[config.mk]
export PLATFORM = asap7
export DESIGN_NAME = fetch_buffer
export DESIGN_NICKNAME = d
export VERILOG_FILES = /design/src/rtl/fetch_buffer.sv
export SDC_FILE = /design/constraint.sdc
export NUM_CORES = 1
export LEC_CHECK = 0
export BUFFER_PORTS_ARGS = -buffer_cell BUFx2_ASAP7_75t_R
export CORE_MARGIN = 3
export CORE_UTILIZATION = 29
export CORNER = BC
export CTS_BUF_LIST = BUFx16f_ASAP7_75t_R
export DETAILED_ROUTE_END_ITERATION = 6
export SLEW_MARGIN = 20
export SYNTH_ARGS = -nofsm -noshare
export SYNTH_HDL_FRONTEND = slang
export SYNTH_SLANG_ARGS = --single-unit
[constraint.sdc]
# times in ps, capacitances in fF
create_clock -name clk -period 253 [get_ports clk]
set_input_delay 12.65 -clock clk [delete_from_list [all_inputs] [get_ports clk]]
set_output_delay 12.65 -clock clk [all_outputs]
set_load 5 [all_outputs]
[src/rtl/fetch_buffer.sv]
// ---------------------------------------------------------------------------
// fetch_buffer
//   Instruction fetch stage sitting between the program counter and decode.
//   Each accepted PC address is issued to a synchronous ROM; the returned
//   word is captured one edge later together with its address into a small
//   circular buffer that decode drains with a valid/ready handshake.
//   All state advances on the falling edge of clk; rst is synchronous and
//   active-high.
//
//   Optional feature (compile-time macro FETCH_BYPASS_EN):
//     When the buffer is empty, a word returning from the ROM is presented
//     to decode combinationally in the same cycle. If decode takes it, the
//     word is never written into the buffer.
// ---------------------------------------------------------------------------
module fetch_buffer #(
    parameter int ADDR_W  = 6,
    parameter int INSTR_W = 16,
    parameter int DEPTH   = 4
) (
    input  logic                     clk,
    input  logic                     rst,
    input  logic [ADDR_W-1:0]        pc,
    input  logic                     pc_valid,
    output logic                     pc_hold,
    output logic                     rom_en,
    output logic [ADDR_W-1:0]        rom_addr,
    input  logic [INSTR_W-1:0]       rom_data,
    input  logic                     flush,
    output logic [INSTR_W-1:0]       instr,
    output logic [ADDR_W-1:0]        instr_pc,
    output logic                     instr_valid,
    input  logic                     instr_ready,
    output logic [$clog2(DEPTH):0]   count
);

    localparam int PTR_W = $clog2(DEPTH);
    localparam int CNT_W = PTR_W + 1;

    // Buffered entries: instruction word and the address it was fetched from.
    logic [INSTR_W-1:0] r_mem_data [DEPTH];
    logic [ADDR_W-1:0]  r_mem_pc   [DEPTH];

    logic [PTR_W-1:0]   r_wr_ptr;
    logic [PTR_W-1:0]   r_rd_ptr;
    logic [CNT_W-1:0]   r_count;
    logic               r_inflight_v;
    logic [ADDR_W-1:0]  r_inflight_pc;

    logic [CNT_W-1:0]   w_credit;
    logic               w_buf_valid;
    logic               w_bypass;
    logic               w_push;
    logic               w_pop;

    // Credits include the read still in flight, so a word already requested
    // from the ROM always has a slot waiting for it. Only registered state
    // feeds this, which keeps pc_hold free of paths from instr_ready.
    assign w_credit = r_count + CNT_W'(r_inflight_v);
    assign pc_hold  = (w_credit >= CNT_W'(DEPTH));
    assign rom_en   = pc_valid & ~pc_hold & ~flush & ~rst;
    assign rom_addr = pc;
    assign count    = r_count;

    // Push/pop decisions, optional bypass, and the head-of-buffer view.
    always_comb begin
        // NOTE: every signal driven here gets a default first so no path can
        // leave it unassigned and infer a latch.
        w_buf_valid = (r_count != '0);
`ifdef FETCH_BYPASS_EN
        w_bypass    = ~w_buf_valid & r_inflight_v & ~flush;
`else
        w_bypass    = 1'b0;
`endif
        w_pop       = w_buf_valid & instr_ready & ~flush;
        w_push      = r_inflight_v & ~flush & ~(w_bypass & instr_ready);
        instr_valid = w_buf_valid | w_bypass;
        instr       = '0;
        instr_pc    = '0;
        if (w_bypass) begin
            instr    = rom_data;
            instr_pc = r_inflight_pc;
        end else if (w_buf_valid) begin
            instr    = r_mem_data[r_rd_ptr];
            instr_pc = r_mem_pc[r_rd_ptr];
        end
    end

    // Write the returning ROM word and its address into the slot at wr_ptr.
    always_ff @(negedge clk) begin
        // NOTE: the storage array carries no reset; count and the pointers
        // decide what is visible, so stale contents are never observed.
        if (w_push) begin
            r_mem_data[r_wr_ptr] <= rom_data;
            r_mem_pc[r_wr_ptr]   <= r_inflight_pc;
        end
    end

    // Pointers, occupancy and the in-flight read tracker.
    always_ff @(negedge clk) begin
        // NOTE: sequential state uses non-blocking assignments so every
        // register samples the pre-edge values of the others.
        if (rst) begin
            r_wr_ptr      <= '0;
            r_rd_ptr      <= '0;
            r_count       <= '0;
            r_inflight_v  <= 1'b0;
            r_inflight_pc <= '0;
        end else if (flush) begin
            r_wr_ptr      <= '0;
            r_rd_ptr      <= '0;
            r_count       <= '0;
            r_inflight_v  <= 1'b0;
            r_inflight_pc <= pc;
        end else begin
            if (w_push) begin
                r_wr_ptr <= r_wr_ptr + PTR_W'(1);
            end
            if (w_pop) begin
                r_rd_ptr <= r_rd_ptr + PTR_W'(1);
            end
            r_count       <= r_count + CNT_W'(w_push) - CNT_W'(w_pop);
            r_inflight_v  <= rom_en;
            r_inflight_pc <= pc;
        end
    end

endmodule

[asap7_excerpts/config.mk]
# Some lines of asap7/config.mk
# The design's config.mk overrides what is set with ?=.
export DONT_USE_CELLS          = *x1p*_ASAP7* *xp*_ASAP7*
export DONT_USE_CELLS          += SDF* ICG*
export MIN_ROUTING_LAYER       ?= M2
export MIN_CLK_ROUTING_LAYER   ?= M4
export MAX_ROUTING_LAYER       ?= M7
[asap7_excerpts/tech.lef]
# Some lines of asap7/lef/asap7_tech_1x_201209.lef
LAYER M2
  TYPE ROUTING ;
  DIRECTION HORIZONTAL ;
  WIDTH 0.018 ;
  PITCH 0.045 0.036 ;
END M2
LAYER M3
  TYPE ROUTING ;
  DIRECTION VERTICAL ;
  PITCH 0.036 ;
  WIDTH 0.018 ;
END M3
LAYER M4
  TYPE ROUTING ;
  DIRECTION HORIZONTAL ;
  PITCH 0.048 ;
  WIDTH 0.024 ;
END M4
LAYER M5
  TYPE ROUTING ;
  DIRECTION VERTICAL ;
  PITCH 0.048 ;
  WIDTH 0.024 ;
END M5
LAYER M6
  TYPE ROUTING ;
  DIRECTION HORIZONTAL ;
  PITCH 0.064 ;
  WIDTH 0.032 ;
END M6
LAYER M7
  TYPE ROUTING ;
  DIRECTION VERTICAL ;
  PITCH 0.064 ;
  WIDTH 0.032 ;
  TYPE ROUTING ;
  DIRECTION VERTICAL ;
END M7
# Some lines of asap7/lef/asap7sc7p5t_28_R_1x_220121a.lef
SITE asap7sc7p5t
  CLASS CORE ;
  SIZE 0.054 BY 0.270 ;
END asap7sc7p5t
[asap7_excerpts/setRC.tcl]
# Some lines of asap7/setRC.tcl
# kohm/um and fF/um, for estimates until the routed wires are extracted.
set_layer_rc -layer M2 -resistance 4.62311E-02 -capacitance 1.84542E-01
set_layer_rc -layer M3 -resistance 3.63251E-02 -capacitance 1.53955E-01
set_layer_rc -layer M4 -resistance 2.03083E-02 -capacitance 1.89434E-01
set_layer_rc -layer M5 -resistance 1.93005E-02 -capacitance 1.71593E-01
set_layer_rc -layer M6 -resistance 1.18619E-02 -capacitance 1.76146E-01
set_layer_rc -layer M7 -resistance 1.25311E-02 -capacitance 1.47030E-01
set_wire_rc -signal -resistance 3.23151E-02 -capacitance 1.73323E-01
set_wire_rc -clock -resistance 5.13971E-02 -capacitance 1.44549E-01
[asap7_excerpts/cells.lib]
/* Excerpt of the cell library that the flow read, with its values unchanged. Cells: for some kinds
   of gate, the type with the most instances after synthesis of the first run. The tables are
   samples, cut to their first index points. Units and nominal conditions, the same in each file,
   are given once. Everything else is left out. */
/* asap7/lib/NLDM/asap7sc7p5t_INVBUF_RVT_FF_nldm_220122.lib.gz */
library (asap7sc7p5t_INVBUF_RVT_FF_nldm_211120) {
  delay_model : table_lookup;
  capacitive_load_unit (1,ff);
  leakage_power_unit : "1pW";
  time_unit : "1ps";
  voltage_unit : "1V";
  nom_temperature : 0;
  nom_voltage : 0.77;
  operating_conditions (PVT_0P77V_0C) {
    process : 1;
    temperature : 0;
    voltage : 0.77;
  }
  cell (INVx1_ASAP7_75t_R) {
    area : 0.04374;
    leakage_power () {
      value : 32.6162;
    }
    pin (Y) {
      direction : output;
      function : "!A";
    }
    pin (A) {
      direction : input;
      capacitance : 0.683716;
    }
  }
}
/* asap7/lib/NLDM/asap7sc7p5t_SIMPLE_RVT_FF_nldm_211120.lib.gz */
library (asap7sc7p5t_SIMPLE_RVT_FF_nldm_250407) {
  cell (AND2x2_ASAP7_75t_R) {
    area : 0.08748;
    cell_leakage_power : 91.3895;
    leakage_power () {
      value : 91.3895;
    }
    pin (Y) {
      direction : output;
      function : "(A * B)";
    }
    pin (A) {
      direction : input;
      capacitance : 0.565527;
    }
    pin (B) {
      direction : input;
      capacitance : 0.577011;
    }
  }
  cell (NAND2x1_ASAP7_75t_R) {
    area : 0.08748;
    cell_leakage_power : 73.0228;
    leakage_power () {
      value : 73.0228;
    }
    pin (Y) {
      direction : output;
      function : "(!A) + (!B)";
    }
    pin (A) {
      direction : input;
      capacitance : 1.07898;
    }
    pin (B) {
      direction : input;
      capacitance : 1.08055;
    }
  }
}
/* asap7/lib/NLDM/asap7sc7p5t_SEQ_RVT_FF_nldm_220123.lib */
library (asap7sc7p5t_SEQ_RVT_FF_nldm_220123) {
  power_lut_template (passive_power_template_7x1) {
    variable_1 : input_transition_time;
  }
  cell (DFFLQNx1_ASAP7_75t_R) {
    area : 0.2916;
    leakage_power () {
      value : 150.698;
    }
    pin (QN) {
      direction : output;
      function : "IQN";
    }
    pin (CLK) {
      direction : input;
      capacitance : 0.522936;
      internal_power () {
        when : "(!D * !QN)";
        rise_power (passive_power_template_7x1) {
          index_1 ("5, 10, 20");
          values ( \
            "0.541535, 0.53598, 0.530425" \
          );
        }
      }
    }
    pin (D) {
      direction : input;
      capacitance : 0.620617;
    }
    ff (IQN,IQNN) {
      clocked_on : "!CLK";
      next_state : "!D";
    }
  }
}
; The excerpt's cells in the synthesized netlist of the first run
[synth_cells_by_type]
columns = lib_cell, count, area_um2
row1 = DFFLQNx1, 104, 30.326
row2 = NAND2x1, 64, 5.599
row3 = INVx1, 62, 2.712
row4 = AND2x2, 49, 4.287
row5 = other types (21), 264, 26.886
row6 = total, 543, 69.809

==> impl_metrics.ini, run 1 <==
[synth]
synthCells = 543
synth_common_cells = DFFLQNx1 (104), NAND2x1 (64), INVx1 (62)
synth_area_leaders = DFFLQNx1 (43%), NAND2x1 (8.0%), OA211x2 (7.4%), AND2x2 (6.1%), OA21x2 (6.1%)
synth_top_cell_by_area = DFFLQNx1
postSynthAreaPerCell_um2 = 0.129
ys_warn_count = 1
synth.distinct_cells = 25
synth_nets = 571
async_flop_share = 0
synth.most_common_cell = DFFLQNx1
ys_ff_latch = 104
synth_area_um2 = 69.8
synth.top_cell.area_share = 0.434
synth-seq-area-share = 0.434
ys.flop_type = DFFLQNx1

[worst_setup_path]
worstSetupStartpointType = flop
critPathKind = reg -> out
r2r_end = count[2]
r2r_slack_ps = 40
cp_slowest_cell = DFFLQNx2
crit_required_ps = 240
worstPathMaxFanout = 12
reg2reg_depth = 8
path_common_cell = BUFx6f
critPathArrivalTime_ps = 321
cp_cell_sequence = BUFx6f, BUFx12f, NAND2x1, OA211x2, OA21x2, BUFx6f
path_delay_family = buffers and inverters
crit_cells = 6
crit_buf_inv = 3
cp_slowest_stage_delay_ps = 44
worstSetupEndpointType = output pin
rr_startpoint = count[1]

[detailed_routing]
drtIter0Drc = 83
routed_wl_um = 1530
vias = 4613
first_pass_iters = 3
drt.antenna.violating_nets = 0
wl_per_cell_um = 2.09
drc = 0
vias_per_cell = 6.28

[power_and_ir_drop]
power_mw = 1.65
leakagePower_nw = 67.3
p_int_mw = 1.25
ir_worst_vdd_uv = 6040
power.share.clock = 0.419
p_sw_mw = 0.406
netSwitchingFraction = 0.245
p_seq_frac = 0.446
power.density_nw_per_um2 = 19300
p_comb_frac = 0.136

[placed_design]
post-place-ws_ps = -38.6
placed_cell_area_um2 = 77.6
portBuffers = 60
hpwl_um = 1070
place_congestion = 0.512

[sta]
skew_ps = 4.63
final-hold-violation-count = 0
tightest_slew_ps = 52.5
setup_viol = 28
drv_slew = 0
fin_setup_tns_ps = -1878
grt_setup_unrepaired = yes
fin_ws_ps = -80.6
maxSlewHeadroom = 0.836

[layout]
area_growth_pct = 22.5
drive_above_1_share = 0.474
stdcell_area_um2 = 85.5
antenna_cells = 0
final_nets = 645

[grt]
grt_pass1_vias = 4396
grt_overflow = 0
grt_first_pass_wirelength_um = 2320
grt_usage = 0.0397
grt_start_max_net_pins = 24

[status]
status = complete, but fails checks
failed_checks = negative setup slack

[cts]
cts_made_buffers = 9
clockBufferDepth = 2
cts.clk_slew.worst_paths_ps = 11
htree_levels = 3
root_buffer = BUFx16f
cts_tree = done
clkSinkCount = 104
clk_latency_ps = 41

[hold_path]
hold_class = reg -> reg
hold_path_end = r_mem_data[2][4]
worstHoldStart = r_mem_data[2][4]
hold_depth = 2

[floorplan]
placementRows = 56
dieArea_um2 = 463
die_h_um = 21.5
core_area_um2 = 234
die_w_um = 21.5
io-pin-count = 61
initial_core_util = 0.299

[run]
drv_cap = 0
-- placed cells by master (no fill, tap or decap), types with 2 or more instances in the layout --
cell type    n
INVx3        2
BUFx16f     11
BUFx4f       3
AO21x1      45
AO21x2      20
BUFx3       23
OA211x2     44
NAND2x1     64
OR4x1        2
BUFx12f      4
AND3x1       7
INVx1       59
DFFLQNx2     4
OR3x1        4
BUFx2       33
BUFx6f      44
AOI21x1      7
OA21x2      42
NOR2x1      36
INVx6        2
XNOR2x2      5
DFFLQNx1   100
XOR2x2       2
AND2x2      49
-- layout make-up --
cell class | instances | area, um^2
clock buffers | 11 | 3.53
clock inverters | 5 | 0.802
fillers | 1052 | 148
inverters | 62 | 2.81
multi-input cells | 333 | 32.5
flip-flops and latches | 104 | 30.4
well taps | 112 | 3.27
repair buffers | 107 | 12.2
-- worst reg2reg max path: stages, from the launching register on --
cell and delay, ps:
DFFLQNx2 53, NAND3x2 18, BUFx6f 19, AND4x1 25
INVx1 9, FAx1 18, XNOR2x2 25, XNOR2x2 24
AND2x2 13
-- power by group through the flow --
| stage | clock (mW) | sequential [mW] | combinational [mW] |
|---|---|---|---|
| 2_1_floorplan | 0 | 0.750 | 0.179 |
| 3_3_place_gp | 0 | 0.753 | 0.212 |
| 3_5_place_dp | 0 | 0.753 | 0.216 |
| 4_1_cts | 0.699 | 0.737 | 0.221 |
| 5_1_grt | 0.718 | 0.739 | 0.235 |
| 6_report | 0.692 | 0.737 | 0.224 |
-- logic make-up (layout without fill, tap and decap cells) --
group	count (synthesis)	count (layout)	synth area share
buffers and inverters	106	185	0.102
DFF	104	104	0.434
and+or+nand+nor	166	166	0.211
adders and majority gates	1	1	0.00292
AOI/OAI and AO/OA	159	159	0.234
xor gates and xnor gates	7	7	0.0161
-- per-layer routing --
layer	vias to the layer above	GRT usage	wire length, um
M1	1894	-	-
M2	2488	0.0851	620
M3	186	0.0749	699
M4	45	0.0239	170
M5	0	0.0103	42
M6	0	0	0
M7	-	0	0
-- worst max path at each step --
stage,from,end,slack [ps]
6_report,flop,instr[11],-81
5_1_grt,flop,instr[10],-86
4_1_cts,flop,instr[0],-83
3_5_place_dp,flop,instr[10],-39
3_3_place_gp,flop,instr_pc[5],-37
2_1_floorplan,instr_ready,count[2],-32
-- registers in the layout, indices dropped and copies added, names as in the netlist, named ones only --
signal	count
count	3
r_inflight_pc	6
r_inflight_v	1
r_mem_data	64
r_mem_pc	24
r_rd_ptr	2
r_wr_ptr	2
-- per-stage QoR --
| step | cells | hold WS, ps | utilization |
|---|---|---|---|
| 2_1_floorplan | 543 | 41.9 | - |
| 3_3_place_gp | 709 | 48.0 | 0.332 |
| 3_5_place_dp | 709 | 48.0 | 0.332 |
| 4_1_cts | 732 | 48.3 | 0.359 |
| 5_1_grt | 734 | 48.8 | 0.366 |
| 6_report | 734 | 48.3 | 0.366 |
-- timing repair --
item,CTS,global route
hold buffers,0,0
pin swaps,1,3
setup endpoints to repair,28,28
setup buffers,4,2
gates resized for setup,56,48
cloned,3,1
(Power assumes the default switching activity.)
==> inputs of run 2 (changes only) <==
--- a/config.mk
+++ b/config.mk
@@ -5,6 +5,7 @@
 export SDC_FILE = /design/constraint.sdc
 export NUM_CORES = 1
 export LEC_CHECK = 0
+export ABC_AREA = 1
 export BUFFER_PORTS_ARGS = -buffer_cell BUFx2_ASAP7_75t_R
 export CORE_MARGIN = 3
 export CORE_UTILIZATION = 29
==> constraint.sdc (replaced) <==
# times in ps, capacitances in fF
create_clock -name clk -period 310 [get_ports clk]
set_input_delay 15.5 -clock clk [delete_from_list [all_inputs] [get_ports clk]]
set_output_delay 15.5 -clock clk [all_outputs]
set_load 5 [all_outputs]
==> run 2 against run 1 <==
  * Synthesized cell count down 7.0%
  * Wire length down 5.3%
  * Clock power down 26%
  * Final cell count down 5.4%
  * The run still ends with negative setup slack unresolved
==> impl_metrics.ini, run 2 <==
[placed_design]
portBuffers = 60
dp.cells = 671
hpwl_um = 1010
placed_cell_area_um2 = 75.3
post-place-ws_ps = -9.81
place_congestion = 0.534

[layout]
top_register = r_mem_data
fin_cells = 694
antenna_cells = 0
layout_commonest_cell = DFFLQNx1
stdcell_area_um2 = 81.3
top_regs = r_mem_data x64, r_mem_pc x24, r_inflight_pc x6
largest_register_ffs = 64
drive_above_1_share = 0.382
final_nets = 607
area_growth_pct = 19.8
layout_common_cells = DFFLQNx1 (102), AO21x1 (97), NOR2x1 (57)

[synth]
synth.top_cell.area_share = 0.447
synth.most_common_cell = DFFLQNx1
ys.flop_type = DFFLQNx1
synth_top_cell_by_area = DFFLQNx1
synthCells = 505
synth_nets = 533
synth_area_leaders = DFFLQNx1 (45%), AO21x1 (13%), NOR2x1 (7.5%), OA21x2 (7.2%), NAND2x1 (5.9%)
async_flop_share = 0
synth-seq-area-share = 0.447
postSynthAreaPerCell_um2 = 0.134
synth.distinct_cells = 22
ys_ff_latch = 104
synth_common_cells = DFFLQNx1 (104), AO21x1 (97), NOR2x1 (58)
synth_area_um2 = 67.9
ys_warn_count = 1

[floorplan]
dieArea_um2 = 454
initial_core_util = 0.300
die_w_um = 21.3
io-pin-count = 61
die_h_um = 21.3
core_area_um2 = 226
placementRows = 55

[worst_setup_path]
reg2reg_depth = 10
cp_cell_sequence = BUFx10, BUFx3, AO21x1, AOI21x1, BUFx3
cp_slowest_cell = DFFLQNx1
cp_slowest_stage_delay_ps = 46
worstSetupEndpoint = instr[11]
crit_required_ps = 295
path_delay_family = buffers and inverters
worstSetupStartpointType = flop
crit_buf_inv = 3
r2r_slack_ps = 100
rr_startpoint = count[1]
critPathKind = reg -> out
critPathArrivalTime_ps = 350
crit_cells = 5
worstPathMaxFanout = 42
r2r_end = count[2]
path_common_cell = BUFx3
worstSetupEndpointType = output pin

[hold_path]
hold_class = reg -> reg
worstHoldStart = r_rd_ptr[1]

[power_and_ir_drop]
power.density_nw_per_um2 = 15600
leakagePower_nw = 55.1
ir_worst_vdd_uv = 4540

[detailed_routing]
wl_per_cell_um = 2.09
wl_m4_um = 147
wl_m2_um = 586
drc = 0
vias = 4463
top_layer = M5
drt.antenna.violating_nets = 0
routed_wl_um = 1450
vias_per_cell = 6.43
first_pass_iters = 4
wl_m3_um = 658
drtIter0Drc = 59

[run]
drv_cap = 0

[sta]
final-hold-violation-count = 0
skew_ps = 4.15
maxSlewHeadroom = 0.829
setup_viol = 25
tightest_slew_ps = 54.6
fin_setup_tns_ps = -1154
drv_slew = 0
fin_ws_ps = -55.1
grt_setup_unrepaired = yes

[grt]
grt_pass1_vias = 4232
grt_first_pass_wirelength_um = 2220
grt_usage = 0.0382
grt_start_max_net_pins = 43
grt_overflow = 0

[cts]
cts_hold_buf = 0
clockBufferDepth = 2
cts_tree = done
cts.clk_slew.worst_paths_ps = 11
cts_made_buffers = 9
clk_latency_ps = 41
clkSinkCount = 104
htree_levels = 3
root_buffer = BUFx16f

[status]
status = complete, but fails checks
failed_checks = negative setup slack
-- run 2: cell count changes after synthesis, sizes merged, moves of 4 or more --
cell	before	now
OA21	42	48
OR3	4	0
OA211	44	0
AND2	49	3
XNOR2	5	0
AO21	65	132
NAND2	64	46
AOI21	7	25
INV	62	26
NOR2	37	59
-- run 2: worst reg2reg max path, stage by stage, from the launching register on --
cell and delay (ps):
DFFLQNx2 55, BUFx6f 20, NAND3x2 13, BUFx3 15, BUFx3 13, AOI21x1 9, OA21x2 21, FAx1 21
NAND2x1 9, AND2x2 15, OA21x2 12
-- run 2: through the flow --
stage          power (mW)  hold WS (ps)   util
6_report             1.26          45.6  0.359
3_5_place_dp        0.766          46.3  0.333
2_1_floorplan       0.739          44.4      -
4_1_cts              1.27          46.2  0.358
5_1_grt              1.29          46.8  0.359
3_3_place_gp        0.764          45.9  0.333
-- run 2: cell families after synthesis --
| group | share of synthesized area |
|---|---|
| adders and majority gates | 0.00301 |
| xor gates and xnor gates | 0.00473 |
| DFF | 0.447 |
| buffers and inverters | 0.0844 |
| and+or+nand+nor | 0.161 |
| AOI/OAI and AO/OA | 0.300 |
-- run 2: final cells by class --
type	count	area [um^2]
inverters	26	1.25
fillers	1062	145
repair buffers	106	10.2
multi-input cells	332	32.1
well taps	110	3.21
flip-flops and latches	104	30.4
clock buffers	9	2.89
clock inverters	7	1.34
-- run 2: report_power, final --
part | total (mW) | internal, mW | switching (mW)
Clock | 0.509 | 0.283 | 0.226
Sequential | 0.585 | 0.558 | 0.0270
Combinational | 0.171 | 0.101 | 0.0696
-- run 2: what timing repair did --
item	4_1_cts	5_1_grt
hold endpoints to repair	0	0
pin swaps	3	9
gates resized for setup	40	10
setup endpoints to repair	26	26
gates cloned	1	1
setup buffers	5	1
-- run 2: how the worst min path moves through the flow --
stage,cells after the start,slack [ps],end
final,2,46,r_rd_ptr[1]
after global routing,2,47,flop
after CTS,2,46,r_rd_ptr[1]
after detailed placement,2,46,r_rd_ptr[1]
after global placement,2,46,r_rd_ptr[1]
after floorplan,2,44,flop
-- run 2: layer usage --
layer,global-route usage,vias to the layer above
M3,0.0716,202
M2,0.0821,2406
M7,0,-
M4,0.0214,38
M1,-,1817
M5,0.0122,0
M6,0,0
==> inputs of run 3 (changes only) <==
--- a/config.mk
+++ b/config.mk
@@ -7,11 +7,14 @@
 export LEC_CHECK = 0
 export ABC_AREA = 1
 export BUFFER_PORTS_ARGS = -buffer_cell BUFx2_ASAP7_75t_R
+export CAP_MARGIN = 40
+export CORE_ASPECT_RATIO = 0.7
 export CORE_MARGIN = 3
-export CORE_UTILIZATION = 29
+export CORE_UTILIZATION = 45
 export CORNER = BC
 export CTS_BUF_LIST = BUFx16f_ASAP7_75t_R
 export DETAILED_ROUTE_END_ITERATION = 6
+export PLACE_DENSITY = 0.66
 export SLEW_MARGIN = 20
 export SYNTH_ARGS = -nofsm -noshare
 export SYNTH_HDL_FRONTEND = slang
==> run 3 against run 2 <==
  * The flow still finishes with violations (negative setup slack)
  * Combinational power is essentially flat
  * Flip-flop and latch count is the same
  * Total power grew 1.1%
  * Register-to-register slack gained 8 ps
  * Largest cell class unchanged
  * Largest power group unchanged
==> impl_metrics.ini, run 3 (same netlist as run 2, synthesis figures left out) <==
[worst_setup_path]
cp_slowest_stage_delay_ps = 46
cp_cell_sequence = BUFx10, BUFx3, AO21x1, AOI21x1, BUFx3
crit_required_ps = 295
worstPathMaxFanout = 40
worstSetupEndpointType = output pin
path_delay_family = buffers and inverters
critPathArrivalTime_ps = 342
crit_buf_inv = 3
worstSetupStartpointType = flop
cp_slowest_cell = DFFLQNx1
critPathKind = reg -> out
path_common_cell = BUFx3

[grt]
grt_overflow = 0
grt_pass1_vias = 4156
grt_first_pass_wirelength_um = 2110
grt_start_max_net_pins = 41
grt_usage = 0.0490

[detailed_routing]
wl_per_cell_um = 2.08
first_pass_iters = 4
drtIter0Drc = 52
wl_m4_um = 138
routed_wl_um = 1370
wl_m3_um = 614
drt.antenna.violating_nets = 0
drc = 0
vias_per_cell = 6.74
wl_m2_um = 539
vias = 4458

[cts]
cts.clk_slew.worst_paths_ps = 10
clkSinkCount = 104
cts_tree = done
root_buffer = BUFx16f
htree_levels = 3
clockBufferDepth = 2
cts_made_buffers = 9
clk_latency_ps = 42

[floorplan]
initial_core_util = 0.464
placementRows = 37
io-pin-count = 61
die_h_um = 16.3
dieArea_um2 = 337
core_area_um2 = 146
die_w_um = 20.7

[sta]
grt_setup_unrepaired = yes
fin_hold_ws_ps = 45.7
setup_viol = 25
fin_ws_ps = -47.7
skew_ps = 4.77
final-hold-violation-count = 0
maxSlewHeadroom = 0.833
tightest_slew_ps = 53.5
drv_slew = 0

[layout]
drive_above_1_share = 0.383
top_regs = r_mem_data x64, r_mem_pc x24, r_inflight_pc x6
stdcell_area_um2 = 80.5
layout_common_cells = DFFLQNx1 (102), AO21x1 (97), NOR2x1 (57)
largest_register_ffs = 64
layout_commonest_cell = DFFLQNx1
fillers = 707
antenna_cells = 0
area_growth_pct = 18.6
top_register = r_mem_data
final_nets = 610

[placed_design]
placed_cell_area_um2 = 74.6
post-place-ws_ps = -7.18
portBuffers = 60
place_congestion = 0.527
hpwl_um = 966

[power_and_ir_drop]
power.density_nw_per_um2 = 15900
ir_worst_vdd_uv = 5050
leakagePower_nw = 55.7

[run]
drv_cap = 0

[status]
failed_checks = negative setup slack
status = complete, but fails checks

[hold_path]
hold_class = reg -> reg
==> run 3: cell types whose count changed in the layout (fill, tap and decap cells not counted), sizes merged <==
cell     before  now
BUF         115  119
CKINVDC       3    2
==> run 3: area by class of cell <==
cell class              instances  area (um^2)  share of cell area
inverters                      26         1.24              0.0154
clock buffers                  10         3.21              0.0399
flip-flops and latches        104         30.4               0.377
well taps                      74         2.16              0.0268
clock inverters                 6        0.991              0.0123
repair buffers                109         10.5               0.130
multi-input cells             332         32.1               0.399
==> run 3: worst min-delay path, stage by stage (launching register included) <==
cell and delay [ps]:
DFFLQNx1 34, INVx1 10, AOI21x1 11
==> run 3: what timing repair did <==
item                       4_1_cts  5_1_grt
resized for setup               36        8
pin swaps                        2        7
setup buffers                    1        4
cloned                           0        2
setup endpoints to repair       25       26
hold buffers                     0        0
==> run 3: per-layer routing <==
layer,global-route usage,up-vias,share of wire
M7,0,-,0
M6,0,0,0
M5,0.0215,0,0.058
M4,0.0257,55,0.10
M3,0.0886,211,0.45
M2,0.105,2369,0.39
M1,-,1823,-
==> run 3: report_power, final <==
part	switching (mW)	leakage, nW	internal [mW]
logic	0.0689	37.5	0.101
registers	0.0269	14.5	0.558
clock network	0.217	3.71	0.307
==> run 3: per-stage QoR <==
step | setup TNS [ps] | total power [mW] | instances | util
6_report | -1065 | 1.28 | 661 | 0.551
5_1_grt | -1269 | 1.31 | 661 | 0.551
4_1_cts | -1047 | 1.29 | 656 | 0.546
3_5_place_dp | -89.9 | 0.766 | 639 | 0.511
2_1_floorplan | -50.2 | 0.739 | 505 | -
3_3_place_gp | -75.9 | 0.764 | 639 | 0.511
==> run 3: path summary, 6_finish.rpt <==
check / startpoint / end / slack [ps] / depth (start not counted)
max: flop / instr[13] / -48 / 5
min: r_rd_ptr[1] / flop / 46 / 2
max reg2reg: count[2] / count[2] / 108 / 10
min reg2reg: r_rd_ptr[1] / flop / 46 / 2
